The PDK used here is IHP SG13G2 with a modified .lib file: the timing, capacitance and power values were changed, while the .lef, .gds and wire RC files are unchanged. All results below are for the modified .lib, and differ from what the original PDK gives.

===== src/rtl/gnn_mac_sched_if.sv =====
// Requester-side and MAC-side bus of the shared MAC scheduler.
interface gnn_mac_sched_if #(
  parameter int unsigned IN_SIZE = 5,
  parameter int unsigned NUM_REQ = 4
);
  logic [NUM_REQ-1:0]           req;
  logic [NUM_REQ*4*IN_SIZE-1:0] x_in;
  logic [NUM_REQ-1:0]           grant;
  logic [NUM_REQ-1:0]           done;
  logic [4*IN_SIZE-1:0]         mac_x;
  logic                         mac_in_ready;
  logic                         mac_out_ready;

  modport master (output req, x_in, mac_out_ready, input grant, done, mac_x, mac_in_ready);
  modport slave  (input req, x_in, mac_out_ready, output grant, done, mac_x, mac_in_ready);
endinterface


===== src/rtl/gnn_mac_sched.sv =====
// Round-robin scheduler sharing one 4-input MAC node between NUM_REQ requesters,
// tracking each job through the MAC latency and draining on flush.
module gnn_mac_sched #(
  parameter int unsigned IN_SIZE      = 5,
  parameter int unsigned NUM_REQ      = 4,
  parameter int unsigned LAT          = 3,
  parameter int unsigned MAX_INFLIGHT = 3
) (
  input  logic            clk,
  input  logic            rst_n,
  gnn_mac_sched_if.slave  bus,
  input  logic            flush,
  output logic            flush_done,
  output logic            busy,
  output logic            err
);
  localparam int unsigned XW = 4 * IN_SIZE;
  localparam int unsigned PW = (NUM_REQ > 1) ? $clog2(NUM_REQ) : 1;
  localparam int unsigned CW = $clog2(MAX_INFLIGHT + 1);

  typedef struct packed {
    logic          valid;
    logic [PW-1:0] id;
  } tag_t;

  typedef enum logic [1:0] {S_IDLE, S_RUN, S_DRAIN} state_t;

  state_t             state_q, state_d;
  logic [PW-1:0]      ptr_q, ptr_d, issue_id_q, issue_id_d, win;
  logic [NUM_REQ-1:0] grant_q, grant_d, done_q, done_d, eligible;
  logic [XW-1:0]      mac_x_q, mac_x_d, win_x;
  logic               mac_in_ready_q, mac_in_ready_d;
  logic               flush_done_q, flush_done_d;
  logic               busy_q, busy_d;
  logic               err_q, err_d;
  logic [CW-1:0]      inflight_q, inflight_d;
  tag_t               tag_q [LAT];
  tag_t               tag_d [LAT];
  logic               found, issue, retire, pipe_busy, drain_ok;

  // Winner search starting at ptr; the last grant is masked to avoid double issue.
  always_comb begin
    eligible = bus.req & ~grant_q;
    found    = 1'b0;
    win      = '0;
    win_x    = '0;
    for (int unsigned i = 0; i < NUM_REQ; i++) begin
      if (!found && eligible[PW'((32'(ptr_q) + i) % NUM_REQ)]) begin
        found = 1'b1;
        win   = PW'((32'(ptr_q) + i) % NUM_REQ);
      end
    end
    for (int unsigned r = 0; r < NUM_REQ; r++) begin
      if (PW'(r) == win) win_x = bus.x_in[r*XW +: XW];
    end
  end

  always_comb begin
    retire    = tag_q[LAT-1].valid;
    pipe_busy = mac_in_ready_q;
    for (int unsigned i = 0; i < LAT; i++) begin
      pipe_busy = pipe_busy | tag_q[i].valid;
    end
    drain_ok = (inflight_q == '0) && !pipe_busy;
    issue    = (state_q == S_RUN) && !flush && (inflight_q < CW'(MAX_INFLIGHT)) && found;
  end

  // State register
  always_ff @(posedge clk or negedge rst_n) begin
    if (!rst_n) state_q <= S_IDLE;
    else        state_q <= state_d;
  end

  // Next-state logic
  always_comb begin
    state_d = state_q;
    case (state_q)
      S_IDLE: begin
        if (|bus.req)  state_d = S_RUN;
        else if (flush) state_d = S_DRAIN;
      end
      S_RUN: begin
        if (flush)                                   state_d = S_DRAIN;
        else if ((inflight_q == '0) && !(|bus.req))  state_d = S_IDLE;
      end
      S_DRAIN: begin
        if (drain_ok) state_d = S_IDLE;
      end
      default: state_d = S_IDLE;
    endcase
  end

  // Output and datapath next values
  always_comb begin
    grant_d        = '0;
    mac_in_ready_d = 1'b0;
    mac_x_d        = mac_x_q;
    ptr_d          = ptr_q;
    issue_id_d     = issue_id_q;
    if (issue) begin
      grant_d        = NUM_REQ'(1) << win;
      mac_in_ready_d = 1'b1;
      mac_x_d        = win_x;
      ptr_d          = (win == PW'(NUM_REQ - 1)) ? '0 : win + PW'(1);
      issue_id_d     = win;
    end

    tag_d[0].valid = mac_in_ready_q;
    tag_d[0].id    = issue_id_q;
    for (int unsigned i = 1; i < LAT; i++) begin
      tag_d[i] = tag_q[i-1];
    end

    // A valid tail always retires; only a matched out_ready yields done.
    done_d = (retire && bus.mac_out_ready) ? (NUM_REQ'(1) << tag_q[LAT-1].id) : '0;
    err_d  = err_q | (retire ^ bus.mac_out_ready);

    case ({issue, retire})
      2'b10:   inflight_d = inflight_q + CW'(1);
      2'b01:   inflight_d = (inflight_q != '0) ? inflight_q - CW'(1) : inflight_q;
      default: inflight_d = inflight_q;
    endcase

    flush_done_d = (state_q == S_DRAIN) && drain_ok;
    busy_d       = (state_d != S_IDLE);
  end

  always_ff @(posedge clk or negedge rst_n) begin
    if (!rst_n) begin
      grant_q        <= '0;
      mac_in_ready_q <= 1'b0;
      mac_x_q        <= '0;
      ptr_q          <= '0;
      issue_id_q     <= '0;
      done_q         <= '0;
      err_q          <= 1'b0;
      inflight_q     <= '0;
      flush_done_q   <= 1'b0;
      busy_q         <= 1'b0;
      for (int unsigned i = 0; i < LAT; i++) tag_q[i] <= '0;
    end else begin
      grant_q        <= grant_d;
      mac_in_ready_q <= mac_in_ready_d;
      mac_x_q        <= mac_x_d;
      ptr_q          <= ptr_d;
      issue_id_q     <= issue_id_d;
      done_q         <= done_d;
      err_q          <= err_d;
      inflight_q     <= inflight_d;
      flush_done_q   <= flush_done_d;
      busy_q         <= busy_d;
      for (int unsigned i = 0; i < LAT; i++) tag_q[i] <= tag_d[i];
    end
  end

  assign bus.grant        = grant_q;
  assign bus.mac_in_ready = mac_in_ready_q;
  assign bus.mac_x        = mac_x_q;
  assign bus.done         = done_q;
  assign flush_done       = flush_done_q;
  assign busy             = busy_q;
  assign err              = err_q;
endmodule

===== src/flat_wrapper.sv =====
// flat-port wrapper written by rule: the top's interface ports become plain ports
module gnn_mac_sched_flat 
#(
  parameter int unsigned IN_SIZE      = 5,
  parameter int unsigned NUM_REQ      = 4,
  parameter int unsigned LAT          = 3,
  parameter int unsigned MAX_INFLIGHT = 3
)
  (clk, rst_n, flush, flush_done, busy, err, bus_req, bus_x_in, bus_mac_out_ready, bus_grant, bus_done, bus_mac_x, bus_mac_in_ready);
  gnn_mac_sched_if #(.IN_SIZE(IN_SIZE), .NUM_REQ(NUM_REQ)) bus_i ();
  input  logic clk;
  input  logic rst_n;
  input  logic flush;
  output logic flush_done;
  output logic busy;
  output logic err;
  input wire logic [$bits(bus_i.req)-1:0] bus_req;
  input wire logic [$bits(bus_i.x_in)-1:0] bus_x_in;
  input wire logic [$bits(bus_i.mac_out_ready)-1:0] bus_mac_out_ready;
  output wire logic [$bits(bus_i.grant)-1:0] bus_grant;
  output wire logic [$bits(bus_i.done)-1:0] bus_done;
  output wire logic [$bits(bus_i.mac_x)-1:0] bus_mac_x;
  output wire logic [$bits(bus_i.mac_in_ready)-1:0] bus_mac_in_ready;
  assign bus_i.req = bus_req;
  assign bus_i.x_in = bus_x_in;
  assign bus_i.mac_out_ready = bus_mac_out_ready;
  assign bus_grant = bus_i.grant;
  assign bus_done = bus_i.done;
  assign bus_mac_x = bus_i.mac_x;
  assign bus_mac_in_ready = bus_i.mac_in_ready;
  gnn_mac_sched #(.IN_SIZE(IN_SIZE), .NUM_REQ(NUM_REQ), .LAT(LAT), .MAX_INFLIGHT(MAX_INFLIGHT)) u_core (.clk(clk), .rst_n(rst_n), .bus(bus_i), .flush(flush), .flush_done(flush_done), .busy(busy), .err(err));
endmodule

===== config.mk =====
export PLATFORM = ihp-sg13g2
export DESIGN_NAME = gnn_mac_sched_flat
export DESIGN_NICKNAME = d
export VERILOG_FILES = /design/src/rtl/gnn_mac_sched_if.sv /design/src/rtl/gnn_mac_sched.sv /design/src/flat_wrapper.sv
export SDC_FILE = /design/constraint.sdc
export NUM_CORES = 1
export LEC_CHECK = 0
export BUFFER_PORTS_ARGS = -buffer_cell sg13g2_buf_2
export CORE_MARGIN = 20
export CORE_UTILIZATION = 35
export CTS_CLUSTER_DIAMETER = 40
export DETAILED_ROUTE_END_ITERATION = 12
export GPL_ROUTABILITY_DRIVEN = 0
export LIB_FILES = /design/modified/sg13g2_stdcell_typ_1p20V_25C.lib
export PLACE_DENSITY_LB_ADDON = 0.12
export REMOVE_ABC_BUFFERS = 1
export SLEW_MARGIN = 20
export SYNTH_ARGS = -nofsm -noshare
export SYNTH_HDL_FRONTEND = slang
export SYNTH_SLANG_ARGS = --single-unit

===== constraint.sdc =====
create_clock -name clk -period 0.8 [get_ports clk]
set_input_delay 0.16 -clock clk [delete_from_list [all_inputs] [get_ports clk]]
set_output_delay 0.16 -clock clk [all_outputs]
set_load 0.01 [all_outputs]

===== ihp-sg13g2_excerpts/config.mk =====
# Excerpt of ihp-sg13g2/config.mk
# A value set with ?= is a default, which the design's own settings replace.
export DONT_USE_CELLS += \
sg13g2_lgcp_1 \
sg13g2_sighold \
sg13g2_slgcp_1 \
sg13g2_dfrbp_2
export MIN_ROUTING_LAYER    ?= Metal2
export MAX_ROUTING_LAYER    ?= Metal5

===== ihp-sg13g2_excerpts/tech.lef =====
# Excerpt of ihp-sg13g2/lef/sg13g2_tech.lef
LAYER Metal2
  TYPE ROUTING ;
  DIRECTION VERTICAL ;
  PITCH 0.48 ;
  WIDTH 0.20 ;
END Metal2
LAYER Metal3
  TYPE ROUTING ;
  DIRECTION HORIZONTAL ;
  PITCH 0.42 ;
  WIDTH 0.20 ;
END Metal3
LAYER Metal4
  TYPE ROUTING ;
  DIRECTION VERTICAL ;
  PITCH 0.48 ;
  WIDTH 0.20 ;
END Metal4
LAYER Metal5
  TYPE ROUTING ;
  DIRECTION HORIZONTAL ;
  PITCH 0.42 ;
  WIDTH 0.20 ;
END Metal5
# Excerpt of ihp-sg13g2/lef/sg13g2_stdcell.lef
SITE CoreSite
  CLASS CORE ;
  SIZE 0.48 BY 3.78 ;
END CoreSite

===== ihp-sg13g2_excerpts/setRC.tcl =====
# Excerpt of ihp-sg13g2/setRC.tcl
# Resistance in kohm and capacitance in pF, per um of wire. Final timing uses extracted values instead.
set_layer_rc -layer Metal2 -resistance 2.53519E-03 -capacitance 1.69121E-04
set_layer_rc -layer Metal3 -resistance 1.54329E-03 -capacitance 1.82832E-04
set_layer_rc -layer Metal4 -resistance 6.31424E-04 -capacitance 1.66454E-04
set_layer_rc -layer Metal5 -resistance 6.84051E-04 -capacitance 8.57431E-05
set_wire_rc -signal -resistance 2.07259E-03 -capacitance 1.73072E-04
set_wire_rc -clock -resistance 2.48603E-03 -capacitance 1.44812E-04

===== ihp-sg13g2_excerpts/modified/cells.lib =====
/* modified .lib: these are not the original PDK's values */
/* Excerpt of the modified library that the flow read. Cells: for some kinds of gate, the type with
   the most instances after synthesis of run 1. It also covers part of the worst setup path after
   layout of run 1. Delay tables are given for some arcs of that path, cut to the rows and columns
   near its slews and loads. Of an arc's conditions, only those that set its delay on the path are
   kept. Further tables are examples, with their first few index points only. Other cells,
   attributes and tables are omitted. */
/* /design/modified/sg13g2_stdcell_typ_1p20V_25C.lib (modified) */
library (sg13g2_stdcell_typ_1p20V_25C) {
  delay_model : table_lookup;
  capacitive_load_unit (1,pf);
  leakage_power_unit : "1pW";
  time_unit : "1ns";
  voltage_unit : "1V";
  nom_voltage : 1.2;
  power_lut_template (POWER_7x7ds1) {
    variable_1 : input_transition_time;
    variable_2 : total_output_net_capacitance;
  }
  lu_table_template (TIMING_DELAY_7x7ds1) {
    variable_1 : input_net_transition;
    variable_2 : total_output_net_capacitance;
  }
  power_lut_template (passive_POWER_7x1ds1) {
    variable_1 : input_transition_time;
  }
  cell (sg13g2_a21o_1) {
    area : 12.7008;
    cell_leakage_power : 201.036;
    pin (X) {
      direction : "output";
      function : "((A1*A2)+B1)";
      timing () {
        related_pin : "A1";
        timing_sense : positive_unate;
        timing_type : combinational;
        cell_rise (TIMING_DELAY_7x7ds1) {
          index_1 ("0.0186, 0.0966");
          index_2 ("0.001, 0.0234, 0.039");
          values ( \
            "0.0395767, 0.0742154, 0.0957818", \
            "0.0571551, 0.0918549, 0.113411" \
          );
        }
      }
    }
    pin (A1) {
      direction : "input";
      capacitance : 0.00230994;
    }
    pin (A2) {
      direction : "input";
      capacitance : 0.00238624;
    }
    pin (B1) {
      direction : "input";
      capacitance : 0.00223689;
    }
  }
  cell (sg13g2_and3_1) {
    area : 12.7008;
    cell_leakage_power : 145.195;
    pin (X) {
      direction : "output";
      function : "(A*B*C)";
      timing () {
        related_pin : "A";
        timing_sense : positive_unate;
        timing_type : combinational;
        cell_fall (TIMING_DELAY_7x7ds1) {
          index_1 ("0.0186, 0.0966");
          index_2 ("0.001, 0.0234");
          values ( \
            "0.036802, 0.0715896", \
            "0.0579782, 0.0936637" \
          );
        }
      }
    }
    pin (A) {
      direction : "input";
      capacitance : 0.00268786;
    }
    pin (B) {
      direction : "input";
      capacitance : 0.00266527;
    }
    pin (C) {
      direction : "input";
      capacitance : 0.00267383;
    }
  }
  cell (sg13g2_buf_2) {
    area : 9.072;
    pin (X) {
      direction : "output";
      function : "A";
      timing () {
        related_pin : "A";
        timing_sense : positive_unate;
        timing_type : combinational;
        cell_rise (TIMING_DELAY_7x7ds1) {
          index_1 ("0.0966, 0.174, 0.3294");
          index_2 ("0.001, 0.0468");
          values ( \
            "0.0589103, 0.103775", \
            "0.0741718, 0.11997", \
            "0.096259, 0.144722" \
          );
        }
      }
    }
    pin (A) {
      direction : "input";
      capacitance : 0.00277642;
    }
  }
  cell (sg13g2_buf_4) {
    area : 14.5152;
    cell_leakage_power : 425.066;
    pin (X) {
      direction : "output";
      function : "A";
      internal_power () {
        related_pin : "A";
        rise_power (POWER_7x7ds1) {
          index_1 ("0.0186, 0.0966");
          index_2 ("0.001, 0.0936, 0.156");
          values ( \
            "0.01166, 0.0128112, 0.0129028", \
            "0.0114892, 0.012292, 0.0124904" \
          );
        }
      }
    }
    pin (A) {
      direction : "input";
      capacitance : 0.00392428;
    }
  }
  cell (sg13g2_dfrbpq_1) {
    area : 48.9888;
    cell_leakage_power : 382.887;
    pin (Q) {
      direction : "output";
      function : "IQ";
    }
    pin (CLK) {
      direction : "input";
      capacitance : 0.00210496;
      internal_power () {
        rise_power (passive_POWER_7x1ds1) {
          index_1 ("0.0186, 0.0966");
          values ( \
            "0.00706995, 0.00682272" \
          );
        }
      }
    }
    pin (D) {
      direction : "input";
      capacitance : 0.00107891;
    }
    pin (RESET_B) {
      direction : "input";
      capacitance : 0.00386586;
    }
    ff (IQ,IQN) {
      clear : "RESET_B'";
      clocked_on : "CLK";
      next_state : "D";
    }
  }
  cell (sg13g2_dfrbpq_2) {
    area : 50.8032;
    pin (Q) {
      direction : "output";
      function : "IQ";
      timing () {
        related_pin : "CLK";
        timing_sense : non_unate;
        timing_type : rising_edge;
        cell_fall (TIMING_DELAY_7x7ds1) {
          index_1 ("0.0186, 0.0966");
          index_2 ("0.001, 0.0468, 0.078");
          values ( \
            "0.145113, 0.199377, 0.229878", \
            "0.177805, 0.232006, 0.262541" \
          );
        }
      }
    }
    pin (CLK) {
      direction : "input";
      capacitance : 0.00211209;
    }
    pin (D) {
      direction : "input";
      capacitance : 0.00108169;
    }
    pin (RESET_B) {
      direction : "input";
      capacitance : 0.00389935;
    }
    ff (IQ,IQN) {
      clear : "RESET_B'";
      clocked_on : "CLK";
      next_state : "D";
    }
  }
  cell (sg13g2_inv_1) {
    area : 5.4432;
    cell_leakage_power : 69.3035;
    pin (Y) {
      direction : "output";
      function : "!(A)";
      timing () {
        related_pin : "A";
        timing_sense : negative_unate;
        timing_type : combinational;
        cell_rise (TIMING_DELAY_7x7ds1) {
          index_1 ("0.0186, 0.0966, 0.174");
          index_2 ("0.001, 0.0234, 0.039");
          values ( \
            "0.010488, 0.0432974, 0.0653499", \
            "0.020315, 0.0649633, 0.0878944", \
            "0.0252242, 0.0821253, 0.107731" \
          );
        }
      }
    }
    pin (A) {
      direction : "input";
      capacitance : 0.00255203;
    }
  }
  cell (sg13g2_mux2_1) {
    area : 18.144;
    cell_leakage_power : 243.876;
    pin (X) {
      direction : "output";
      function : "(!S*A0)+(S*A1)";
      internal_power () {
        related_pin : "S";
        rise_power (POWER_7x7ds1) {
          index_1 ("0.0186, 0.0966");
          index_2 ("0.001, 0.0234, 0.039");
          values ( \
            "0.00680758, 0.00709303, 0.00711365", \
            "0.00673907, 0.00701005, 0.00705385" \
          );
        }
      }
    }
    pin (A0) {
      direction : "input";
      capacitance : 0.00266933;
    }
    pin (A1) {
      direction : "input";
      capacitance : 0.00276923;
    }
    pin (S) {
      direction : "input";
      capacitance : 0.0048483;
    }
  }
  cell (sg13g2_mux4_1) {
    area : 38.1024;
    pin (X) {
      direction : "output";
      function : "(A0*(!S0*!S1))+(A1*(S0*!S1))+(A2*(!S0*S1))+(A3*(S0*S1))";
      timing () {
        related_pin : "S0";
        timing_sense : negative_unate;
        timing_type : combinational;
        when : "(A2 * !A3 * S1)";
        cell_fall (TIMING_DELAY_7x7ds1) {
          index_1 ("0.0186, 0.0966, 0.174");
          index_2 ("0.001, 0.0234");
          values ( \
            "0.155868, 0.220623", \
            "0.187542, 0.252185", \
            "0.207748, 0.27232" \
          );
        }
      }
    }
    pin (A0) {
      direction : "input";
      capacitance : 0.0026711;
    }
    pin (A1) {
      direction : "input";
      capacitance : 0.00264935;
    }
    pin (A2) {
      direction : "input";
      capacitance : 0.00266981;
    }
    pin (A3) {
      direction : "input";
      capacitance : 0.0027291;
    }
    pin (S0) {
      direction : "input";
      capacitance : 0.00791883;
    }
    pin (S1) {
      direction : "input";
      capacitance : 0.00481733;
    }
  }
  cell (sg13g2_nand3_1) {
    area : 9.072;
    cell_leakage_power : 127.29;
    pin (Y) {
      direction : "output";
      function : "!(A*B*C)";
    }
    pin (A) {
      direction : "input";
      capacitance : 0.00293737;
    }
    pin (B) {
      direction : "input";
      capacitance : 0.00306968;
    }
    pin (C) {
      direction : "input";
      capacitance : 0.00303875;
    }
  }
  cell (sg13g2_nand3b_1) {
    area : 12.7008;
    pin (Y) {
      direction : "output";
      function : "!(!A_N*B*C)";
      timing () {
        related_pin : "A_N";
        timing_sense : positive_unate;
        timing_type : combinational;
        cell_fall (TIMING_DELAY_7x7ds1) {
          index_1 ("0.0186, 0.0966, 0.174");
          index_2 ("0.001, 0.0234");
          values ( \
            "0.060157, 0.169105", \
            "0.0850901, 0.194053", \
            "0.100434, 0.209456" \
          );
        }
      }
    }
    pin (A_N) {
      direction : "input";
      capacitance : 0.00226701;
    }
    pin (B) {
      direction : "input";
      capacitance : 0.00303255;
    }
    pin (C) {
      direction : "input";
      capacitance : 0.00304964;
    }
  }
  cell (sg13g2_nor2_1) {
    area : 7.2576;
    cell_leakage_power : 75.4604;
    pin (Y) {
      direction : "output";
      function : "!(A+B)";
      timing () {
        related_pin : "A";
        timing_sense : negative_unate;
        timing_type : combinational;
        cell_rise (TIMING_DELAY_7x7ds1) {
          index_1 ("0.0186, 0.0966, 0.174");
          index_2 ("0.001, 0.0234");
          values ( \
            "0.0377531, 0.155625", \
            "0.0590495, 0.183636", \
            "0.0706212, 0.208076" \
          );
        }
      }
    }
    pin (A) {
      direction : "input";
      capacitance : 0.00334475;
    }
    pin (B) {
      direction : "input";
      capacitance : 0.00321097;
    }
  }
  cell (sg13g2_o21ai_1) {
    area : 9.072;
    cell_leakage_power : 93.7136;
    pin (Y) {
      direction : "output";
      function : "!((A1+A2)*B1)";
      timing () {
        related_pin : "A2";
        timing_sense : negative_unate;
        timing_type : combinational;
        cell_rise (TIMING_DELAY_7x7ds1) {
          index_1 ("0.0186, 0.0966, 0.174");
          index_2 ("0.001, 0.0234");
          values ( \
            "0.0345054, 0.127655", \
            "0.0518595, 0.148675", \
            "0.0640398, 0.169209" \
          );
        }
      }
    }
    pin (A1) {
      direction : "input";
      capacitance : 0.0030344;
    }
    pin (A2) {
      direction : "input";
      capacitance : 0.00300654;
    }
    pin (B1) {
      direction : "input";
      capacitance : 0.00288867;
    }
  }
  cell (sg13g2_or4_2) {
    area : 16.3296;
    cell_leakage_power : 207.504;
    pin (X) {
      direction : "output";
      function : "(A+B+C+D)";
      timing () {
        related_pin : "A";
        timing_sense : positive_unate;
        timing_type : combinational;
        cell_rise (TIMING_DELAY_7x7ds1) {
          index_1 ("0.0186, 0.0966");
          index_2 ("0.001, 0.0468");
          values ( \
            "0.0551776, 0.108869", \
            "0.0874003, 0.141269" \
          );
        }
      }
    }
    pin (A) {
      direction : "input";
      capacitance : 0.0024652;
    }
    pin (B) {
      direction : "input";
      capacitance : 0.00239532;
    }
    pin (C) {
      direction : "input";
      capacitance : 0.00236496;
    }
    pin (D) {
      direction : "input";
      capacitance : 0.00228294;
    }
  }
  cell (sg13g2_xnor2_1) {
    area : 14.5152;
    cell_leakage_power : 167.5;
    pin (Y) {
      direction : "output";
      function : "!(A^B)";
      timing () {
        related_pin : "A";
        timing_sense : non_unate;
        timing_type : combinational;
        cell_rise (TIMING_DELAY_7x7ds1) {
          index_1 ("0.0186, 0.0966");
          index_2 ("0.001, 0.0234, 0.039");
          values ( \
            "0.0299179, 0.102528, 0.151991", \
            "0.0450658, 0.120221, 0.169883" \
          );
        }
      }
    }
    pin (A) {
      direction : "input";
      capacitance : 0.00416012;
    }
    pin (B) {
      direction : "input";
      capacitance : 0.00376535;
    }
  }
}

(results with the modified .lib)
# [Use of the excerpt's cells after synthesis of run 1]
[synth_cell_usage] cell_type="dfrbpq_1" n=49 total_area_um2=2400.5
[synth_cell_usage] cell_type="mux2_1" n=23 total_area_um2=417.3
[synth_cell_usage] cell_type="mux4_1" n=20 total_area_um2=762.0
[synth_cell_usage] cell_type="inv_1" n=9 total_area_um2=49.0
[synth_cell_usage] cell_type="o21ai_1" n=6 total_area_um2=54.4
[synth_cell_usage] cell_type="nor2_1" n=6 total_area_um2=43.5
[synth_cell_usage] cell_type="buf_4" n=5 total_area_um2=72.6
[synth_cell_usage] cell_type="a21o_1" n=4 total_area_um2=50.8
[synth_cell_usage] cell_type="nand3_1" n=4 total_area_um2=36.3
[synth_cell_usage] cell_type="and3_1" n=3 total_area_um2=38.1
[synth_cell_usage] cell_type="or4_2" n=1 total_area_um2=16.3
[synth_cell_usage] cell_type="xnor2_1" n=1 total_area_um2=14.5
[synth_cell_usage] cell_type="nand3b_1" n=1 total_area_um2=12.7
[synth_cell_usage] cell_type="buf_2" n=1 total_area_um2=9.1
[synth_cell_usage] cell_type="other types (15)" n=34 total_area_um2=444.5
[synth_cell_usage] cell_type="total" n=167 total_area_um2=4421.7

# [Cell delays on the worst setup path of the routed design of run 1]
# Extracted parasitics: loads include the wires, and delays are computed at the effective capacitance, not at the whole load.
[layout_path_start] kind="reg-to-reg" launch_clock_arrival_ns=0.1382
[layout_path_arcs] cell_type="dfrbpq_2" pins="CLK -> Q" edge_in_out="rise -> fall" wire_delay_in_ns=0.0000 input_slew_ns=0.0271 fanout=3 output_load_pF=0.0119 cell_delay_ns=0.1616
[layout_path_arcs] cell_type="nand3b_1" pins="A_N -> Y" edge_in_out="fall -> fall" wire_delay_in_ns=0.0002 input_slew_ns=0.0275 fanout=2 output_load_pF=0.0073 cell_delay_ns=0.0936
[layout_path_arcs] cell_type="and3_1" pins="A -> X" edge_in_out="fall -> fall" wire_delay_in_ns=0.0001 input_slew_ns=0.0676 fanout=1 output_load_pF=0.0033 cell_delay_ns=0.0537
[layout_path_arcs] cell_type="o21ai_1" pins="A2 -> Y" edge_in_out="fall -> rise" wire_delay_in_ns=0.0000 input_slew_ns=0.0143 fanout=2 output_load_pF=0.0153 cell_delay_ns=0.0926
[layout_path_arcs] cell_type="buf_2" pins="A -> X" edge_in_out="rise -> rise" wire_delay_in_ns=0.0002 input_slew_ns=0.1052 fanout=1 output_load_pF=0.0130 cell_delay_ns=0.0723
[layout_path_arcs] cell_type="buf_8" pins="A -> X" edge_in_out="rise -> rise" wire_delay_in_ns=0.0002 input_slew_ns=0.0252 fanout=6 output_load_pF=0.0720 cell_delay_ns=0.0544
[layout_path_arcs] cell_type="mux4_1" pins="S0 -> X" edge_in_out="rise -> fall" wire_delay_in_ns=0.0010 input_slew_ns=0.0300 fanout=1 output_load_pF=0.0045 cell_delay_ns=0.1705
[layout_path_arcs] cell_type="mux2_1" pins="A1 -> X" edge_in_out="fall -> fall" wire_delay_in_ns=0.0000 input_slew_ns=0.0336 fanout=1 output_load_pF=0.0033 cell_delay_ns=0.0887
[layout_capture] arrival_ns=0.9271 t_required_ns=0.8400 setup_slack_ns=-0.0871

(results with the modified .lib)
==> results of run 1 <==
[worst paths after layout]
kind / end / slack (ns) / depth (start not counted)
min reg2reg: u_core.tag_q[1]$_DFF_PN0_ / 0.17 / 0
min: u_core.bus.done[3]$_DFF_PN0_ / 0.16 / 3
max reg2reg: u_core.bus.mac_x[10]$_DFFE_PN0P_ / -0.09 / 7
max in group asynchronous: u_core.bus.grant[1]$_DFF_PN0_ / 0.44 / 3
max: u_core.bus.mac_x[10]$_DFFE_PN0P_ / -0.09 / 7
min in group asynchronous: u_core.tag_d[3]$_DFF_PN0_ / 0.19 / 1
[cells in the final DEF (no fill, tap or decap), types with 4 or more instances in the layout]
cell / count
a21o_1: 4
buf_1: 50
buf_16: 6
buf_2: 127
buf_4: 10
buf_8: 7
dfrbpq_1: 46
inv_1: 8
mux2_1: 23
mux4_1: 20
nand2_1: 4
nand3_1: 4
nor2_1: 5
o21ai_1: 6
[area by class of cell]
class                   count  share of cell area (%)
multi-input cells          99                    28.1
repair buffers            184                    30.2
inverters                   9                   0.972
flip-flops and latches     49                    37.9
clock buffers              16                    2.86
[report_power, final]
group          switching, mW  internal [mW]
sequential             0.277           2.97
clock                  0.476          0.334
combinational           1.46           1.96
[worst register-to-register path: stages, from the launching register on]
cell and delay [ns]:
dfrbpq_2 0.16, nand3b_1 0.09, and3_1 0.05, o21ai_1 0.09, buf_2 0.07, buf_8 0.05, mux4_1 0.17, mux2_1 0.09
[flip-flops by register name (all words and copies together), names as in the netlist, 2 cells and up]
register           flops
u_core.bus.mac_x      20
u_core.tag_d           6
u_core.bus.done        4
u_core.bus.grant       4
u_core.inflight_q      2
u_core.issue_id_q      2
u_core.ptr_q           2
u_core.state_q         2
u_core.tag_q           2
[what timing repair did]
item	CTS	global route
setup endpoints to repair	29	28
gates resized for setup	15	16
gates cloned	0	0
pin swaps	4	4
setup buffers	7	6
[Yosys cell counts (2+ instances only)]
cell,number
nor2_1,6
nor2b_1,3
o21ai_1,6
buf_4,5
and3_1,3
nor4_1,3
dfrbpq_1,49
a221oi_1,2
nor2b_2,2
a21o_1,4
nand2b_1,2
buf_8,2
a21oi_1,3
mux4_1,20
nand2_1,4
nand3_1,4
inv_1,9
and2_1,2
buf_16,2
mux2_1,23
nor3_1,5
[cell families after synthesis]
logic type,Yosys count
xor+xnor,2
mux,44
compound gates,16
flops,49
simple gates,37
buf+inv,19
[metal layers]
layer / part of all wire (%) / vias to the layer above / routed length [µm] / track usage, %
Metal2: 57 / 799 / 5710 / 15.4
Metal1: - / 1065 / - / -
Metal4: 0.76 / 0 / 76 / 0
Metal3: 42 / 16 / 4270 / 9.40
Metal5: 0 / - / 0 / 0
[through the flow]
step / area (µm²) / power, mW / hold slack [ns] / cells
floorplan: 4200 / 5.09 / 0.158 / 157
global placement: 5800 / 6.22 / 0.159 / 328
detailed placement: 5800 / 6.26 / 0.160 / 328
CTS: 6160 / 7.36 / 0.151 / 351
global route: 6350 / 7.99 / 0.145 / 357
finish: 6350 / 7.47 / 0.159 / 357
==> flow_summary.yaml, run 1 <==
outcome:
  status: "complete, but fails checks"
  violations: "setup timing"
synth:
  syn_area_um2: 4420
  synth_area_leader_cell: "dfrbpq_1"
  synth_cell_types: 29
  synth_xor_area_share_pct: 0.657
  avgSynthCellArea_um2: 26.5
  synth_compound_area_share_pct: 3.90
  synth-seq-cells: 49
  synth_ff_type: "dfrbpq_1"
  synth_warnings: 1
  netlist_instances: 167
  ys_seq_area_share_pct: 54.3
  synth_comb_area_leader: "multiplexers"
  synth_top_area_share_pct: 54.3
  muxShareOfSynthArea_pct: 27.1
  yosys.area_share.simple_pct: 7.96
  synth.area.top_cells: "dfrbpq_1, mux4_1, mux2_1"
place:
  port_buffers: 119
  pre_cts_slack_ns: -0.171
  dpl.hpwl_mm: 8.26
sta:
  rsz0062_at_grt: "yes"
  hold_viol: 0
  setup_viol: 20
  slew_headroom_pct: 91.7
  worst_pin_slew_ns: 0.209
  finalCriticalPeriod_ns: 0.887
  finClkSkew_ns: 0.00326
  min_period_over_period_pct: 111
  layout_setup_ws_ns: -0.0871
  drv_fanout: 0
  max_freq_mhz: 1130
  setup_tns_ns: -1.55
  slew_violations: 0
clock_tree:
  cts_tree: "built"
  cts_buffers: 9
  cts-root-buf: "buf_4"
  clk_pin_slew_worst_paths_ns: 0.03
  clock-sinks: 49
  cts.htree.levels: 3
  insertion_delay_ns: 0.14
  ctsHoldBuffers: 0
  cts.path.max_buffers: 2
floorplanning:
  tapcell.inserted: 0
  initial_core_util_pct: 36.1
  coreArea_um2: 12300
  die_w_um: 152
  io-pin-count: 120
  dieArea_um2: 23200
  die_y_um: 152
  rows: 29
route:
  drcViolationCount: 0
  dr.first_iter.drc_count: 67
  wl_mm: 10.1
  dr.pass1.iters: 4
  num_vias: 1880
  final_antenna_net_count: 0
  vias_per_cell: 5.27
  wire_per_inst_um: 28.2
critical_path:
  reg2reg_from: "u_core.bus.grant[0]$_DFF_PN0_"
  cp_max_fo: 6
  crit_family: "multiplexers"
  cp_slowest_cell: "mux4_1"
  required_ns: 0.84
  cp_cell_sequence: "nand3b_1, and3_1, o21ai_1, buf_2, buf_8, mux4_1, mux2_1"
  cpPeakStageDelay_ns: 0.17
  start_kind: "flop"
  timing.critical_path.from: "u_core.bus.grant[0]$_DFF_PN0_"
  path_class: "reg -> reg"
  path_buf_inv: 2
  setup.worst_path.end_class: "flop"
  arrival_ns: 0.93
cells_and_area:
  multi_input_area_um2: 1780
  seq_area_um2: 2410
  final_layout_size_suffix_gt1_share_pct: 45.7
  antenna_cells: 0
  final_util_pct: 51.8
  nNetsFinal: 440
  n_fill_cell: 691
  area_growth_pct: 43.6
worst_hold_path:
  min_path_type: "in -> reg"
  hold_start: "bus_mac_out_ready"
pwr:
  ir_drop_v: 0.00820
  p_leak_nw: 400
  power_density_nw_per_um2: 1180
global_routing:
  antenna_found_initial: 0
  grt_pass1_vias: 2187
  grt_pass1_wl_mm: 15.2
  grt_usage_pct: 6.02
  grt_max_degree: 9
  overflow: 0
job:
  cap_violations: 0
Note: power is estimated with default switching activity, not from simulation.
==> inputs of run 2 (changes only) <==
--- a/config.mk
+++ b/config.mk
@@ -6,6 +6,7 @@
 export NUM_CORES = 1
 export LEC_CHECK = 0
 export BUFFER_PORTS_ARGS = -buffer_cell sg13g2_buf_2
+export CORE_ASPECT_RATIO = 0.7
 export CORE_MARGIN = 20
 export CORE_UTILIZATION = 35
 export CTS_CLUSTER_DIAMETER = 40
(results with the modified .lib)
==> flow_summary.yaml, run 2 (synthesized netlist as in run 1, its figures left out) <==
sta:
  finClkSkew_ns: 0.00327
  worst_pin_slew_ns: 0.160
  slew_violations: 0
  setup_tns_ns: -1.45
  rsz0062_at_grt: "yes"
  layout_setup_ws_ns: -0.0825
  drv_fanout: 0
  slew_headroom_pct: 93.6
  min_period_over_period_pct: 110
  max_freq_mhz: 1130
  setup_viol: 20
  hold_slack_ns: 0.155
  finalCriticalPeriod_ns: 0.882
  hold_viol: 0
critical_path:
  arrival_ns: 0.92
  path_class: "reg -> reg"
  setup.worst_path.end_class: "flop"
  required_ns: 0.84
  cp_max_fo: 7
  start_kind: "flop"
clock_tree:
  cts-root-buf: "buf_4"
  cts.path.max_buffers: 2
  clk_pin_slew_worst_paths_ns: 0.03
  insertion_delay_ns: 0.14
  cts.htree.levels: 3
  cts_buffers: 9
  ctsHoldBuffers: 0
  cts_tree: "built"
  clock-sinks: 49
floorplanning:
  rows: 24
  io-pin-count: 120
  die_w_um: 174
  initial_core_util_pct: 36.4
  die_y_um: 134
  coreArea_um2: 12100
  tapcell.inserted: 0
  dieArea_um2: 23400
outcome:
  status: "complete, but fails checks"
  violations: "setup timing"
cells_and_area:
  nNetsFinal: 439
  area_growth_pct: 39.4
  layout_commonest_cell: "buf_2"
  fin_cells: 356
  largest_register_ffs: 20
  final_layout_size_suffix_gt1_share_pct: 44.9
  n_fill_cell: 693
  antenna_cells: 0
  mostFrequentLayoutCells: "buf_2, buf_1, dfrbpq_1"
global_routing:
  grt_usage_pct: 5.99
  antenna_found_initial: 0
  grt_pass1_vias: 2217
  overflow: 0
  grt_pass1_wl_mm: 15.2
  grt_max_degree: 9
worst_hold_path:
  min_path_type: "in -> async"
place:
  dpl.hpwl_mm: 8.52
  dp.cells: 332
  port_buffers: 119
route:
  wl_mm: 10.3
  vias_per_cell: 5.41
  drcViolationCount: 0
  dr.pass1.iters: 4
  num_vias: 1926
  wire_per_inst_um: 28.9
  dr.first_iter.drc_count: 57
  final_antenna_net_count: 0
job:
  cap_violations: 0
pwr:
  ir_drop_v: 0.0143
  power_density_nw_per_um2: 1160
  p_leak_nw: 399
## run 2: cell types whose count changed in the layout (fill, tap and decap cells not counted), sizes merged
cell  previous run  this run
buf            200       199
## run 2: per-layer routing
layer,wire length [µm],part of all wire (%),track usage (%)
Metal5,0,0,0
Metal4,36,0.35,0
Metal3,5100,50,10.9
Metal2,5150,50,13.3
## run 2: layout make-up
type	count	area (µm²)	share of cell area (%)
multi-input combinational	99	1780	28.9
clock buffer	16	181	2.94
inverter	9	49.0	0.795
sequential	49	2410	39.0
timing repair buffer	183	1750	28.3
## run 2: worst paths after layout
check	slack [ns]	startpoint	end	cells after the start
setup / recovery	-0.08	u_core.bus.grant[0]$_DFF_PN0_	u_core.bus.mac_x[17]$_DFFE_PN0P_	7
hold / removal	0.15	rst_n	u_core.state_q[1]$_DFF_PN0_	1
setup reg to reg	-0.08	u_core.bus.grant[0]$_DFF_PN0_	u_core.bus.mac_x[17]$_DFFE_PN0P_	7
hold reg to reg	0.16	u_core.tag_d[0]$_DFF_PN0_	u_core.tag_q[0]$_DFF_PN0_	0
max in group asynchronous	0.43	rst_n	u_core.bus.mac_in_ready$_DFF_PN0_	3
min in group clk	0.16	bus_mac_out_ready	u_core.bus.done[1]$_DFF_PN0_	3
## run 2: power breakdown
group          switching (mW)  total, mW  internal, mW
clock                   0.471      0.805         0.334
combinational            1.37       3.12          1.75
sequential              0.279       3.25          2.97
## run 2: timing repair
item                       in CTS  in global routing
pin swaps                       4                  3
setup endpoints to repair      25                 29
setup buffers                   5                  3
gates resized for setup         5                  9
## run 2: worst max-delay path, stage by stage, from the launching register on
cell	delay [ns]
dfrbpq_2	0.16
nand3b_1	0.10
and3_1	0.06
o21ai_1	0.08
buf_8	0.07
buf_8	0.05
mux4_1	0.17
mux2_1	0.09
## run 2: stage by stage
stage / cell area (µm²) / power (mW) / utilization (%) / setup WS (ns)
finish: 6160 / 7.18 / 50.7 / -0.0825
global route: 6160 / 7.66 / 50.7 / -0.133
CTS: 6100 / 7.24 / 50.2 / -0.0962
detailed placement: 5830 / 6.29 / 48.0 / -0.154
global placement: 5830 / 6.26 / 48.0 / -0.151
floorplan: 4200 / 5.09 / - / -0.815
==> inputs of run 3 (changes only) <==
--- a/config.mk
+++ b/config.mk
@@ -6,7 +6,7 @@
 export NUM_CORES = 1
 export LEC_CHECK = 0
 export BUFFER_PORTS_ARGS = -buffer_cell sg13g2_buf_2
-export CORE_ASPECT_RATIO = 0.7
+export CORE_ASPECT_RATIO = 0.5
 export CORE_MARGIN = 20
 export CORE_UTILIZATION = 35
 export CTS_CLUSTER_DIAMETER = 40
(results with the modified .lib)
==> flow_summary.yaml, run 3 (synthesized netlist as in run 1, its figures left out) <==
cells_and_area:
  largest_register_ffs: 20
  nNetsFinal: 445
  fin_cells: 362
  final_layout_size_suffix_gt1_share_pct: 46.1
  design_area_um2: 6500
  layout_commonest_cell: "buf_2"
  area_growth_pct: 46.9
  antenna_cells: 0
  mostFrequentLayoutCells: "buf_2, buf_1, dfrbpq_1"
critical_path:
  setup.worst_path.end_class: "flop"
  cp_max_fo: 7
  cp_slowest_cell: "mux4_1"
  path_class: "reg -> reg"
  start_kind: "flop"
  cpPeakStageDelay_ns: 0.17
  crit_family: "multiplexers"
  arrival_ns: 0.89
  cp_cell_sequence: "nand3b_1, and3_1, o21ai_1, buf_8, buf_16, mux4_1, mux2_1"
  required_ns: 0.80
  path_buf_inv: 2
global_routing:
  grt_usage_pct: 5.57
  antenna_found_initial: 0
  grt_pass1_vias: 2108
  grt_pass1_wl_mm: 14.7
  overflow: 0
  grt_max_degree: 9
clock_tree:
  cts_tree: "built"
  clock-sinks: 49
  cts-root-buf: "buf_8"
  cts.path.max_buffers: 2
  cts.htree.levels: 3
  insertion_delay_ns: 0.10
  clk_pin_slew_worst_paths_ns: 0.02
  ctsHoldBuffers: 0
  cts_buffers: 9
floorplanning:
  io-pin-count: 120
  initial_core_util_pct: 36.9
  coreArea_um2: 12000
  rows: 20
  die_y_um: 119
  dieArea_um2: 23800
  die_w_um: 199
  tapcell.inserted: 0
sta:
  max_freq_mhz: 1120
  layout_setup_ws_ns: -0.0947
  slew_headroom_pct: 93.0
  finalCriticalPeriod_ns: 0.895
  drv_fanout: 0
  rsz0062_at_grt: "yes"
  setup_viol: 20
  finClkSkew_ns: 0.00234
  min_period_over_period_pct: 112
  hold_slack_ns: 0.163
  slew_violations: 0
  hold_viol: 0
  worst_pin_slew_ns: 0.176
pwr:
  power_density_nw_per_um2: 1200
  p_total_mw: 7.83
  ir_drop_v: 0.0163
  p_leak_nw: 382
route:
  num_vias: 1852
  drcViolationCount: 0
  wire_per_inst_um: 27.0
  dr.pass1.iters: 4
  final_antenna_net_count: 0
  vias_per_cell: 5.12
  dr.first_iter.drc_count: 76
  wl_mm: 9.78
place:
  dp.cells: 335
  port_buffers: 119
  dpl_cell_area_um2: 5880
  pre_cts_slack_ns: -0.162
  dpl.hpwl_mm: 8.10
outcome:
  violations: "setup timing"
  status: "complete, but fails checks"
worst_hold_path:
  min_path_type: "reg -> reg"
job:
  cap_violations: 0
run 3: cell count changes in the layout (fill, tap and decap cells not counted), sizes merged:
cell / before / now
buf: 199 / 205
run 3: path summary, 6_finish.rpt:
| check | end | slack, ns | cells past startpoint | start |
|---|---|---|---|---|
| setup / recovery | u_core.bus.mac_x[17]$_DFFE_PN0P_ | -0.09 | 7 | u_core.bus.grant[0]$_DFF_PN0_ |
| hold / removal | u_core.tag_d[1]$_DFF_PN0_ | 0.16 | 0 | u_core.tag_d[4]$_DFF_PN0_ |
| setup reg to reg | u_core.bus.mac_x[17]$_DFFE_PN0P_ | -0.09 | 7 | u_core.bus.grant[0]$_DFF_PN0_ |
| hold reg to reg | u_core.tag_d[1]$_DFF_PN0_ | 0.16 | 0 | u_core.tag_d[4]$_DFF_PN0_ |
| max in group asynchronous | u_core.bus.mac_x[16]$_DFFE_PN0P_ | 0.38 | 3 | rst_n |
| min in group asynchronous | u_core.tag_d[5]$_DFF_PN0_ | 0.21 | 1 | rst_n |
run 3: metal layers:
layer   GRT usage, %  routed length [µm]
Metal3          8.56                4000
Metal4             0                  38
Metal5             0                   0
Metal2          14.5                5740
run 3: cell type report:
| class | count | area (µm²) |
|---|---|---|
| clock buffers | 16 | 263 |
| fillers | 652 | 5480 |
| multi-input cells | 99 | 1790 |
| repair buffers | 189 | 1990 |
| inverters | 9 | 49.0 |
| flip-flops and latches | 49 | 2410 |
run 3: what timing repair did:
action | 4_1_cts | 5_1_grt
hold endpoints to repair | 0 | 0
endpoints found under the setup margin | 26 | 27
setup buffers | 8 | 5
gates resized for setup | 22 | 12
pin swaps | 6 | 5
run 3: power breakdown:
| group | total, mW | switching [mW] | internal [mW] |
|---|---|---|---|
| Combinational | 3.44 | 1.45 | 1.99 |
| Sequential | 3.26 | 0.278 | 2.98 |
| Clock | 1.13 | 0.524 | 0.603 |
| Total | 7.83 | 2.25 | 5.57 |
run 3: per-stage QoR:
step	setup TNS, ns	util (%)
2_1_floorplan	-20.26	-
3_3_place_gp	-3.08	49.1
3_5_place_dp	-3.69	49.1
4_1_cts	-1.59	53.3
5_1_grt	-2.79	54.2
6_report	-1.68	54.2
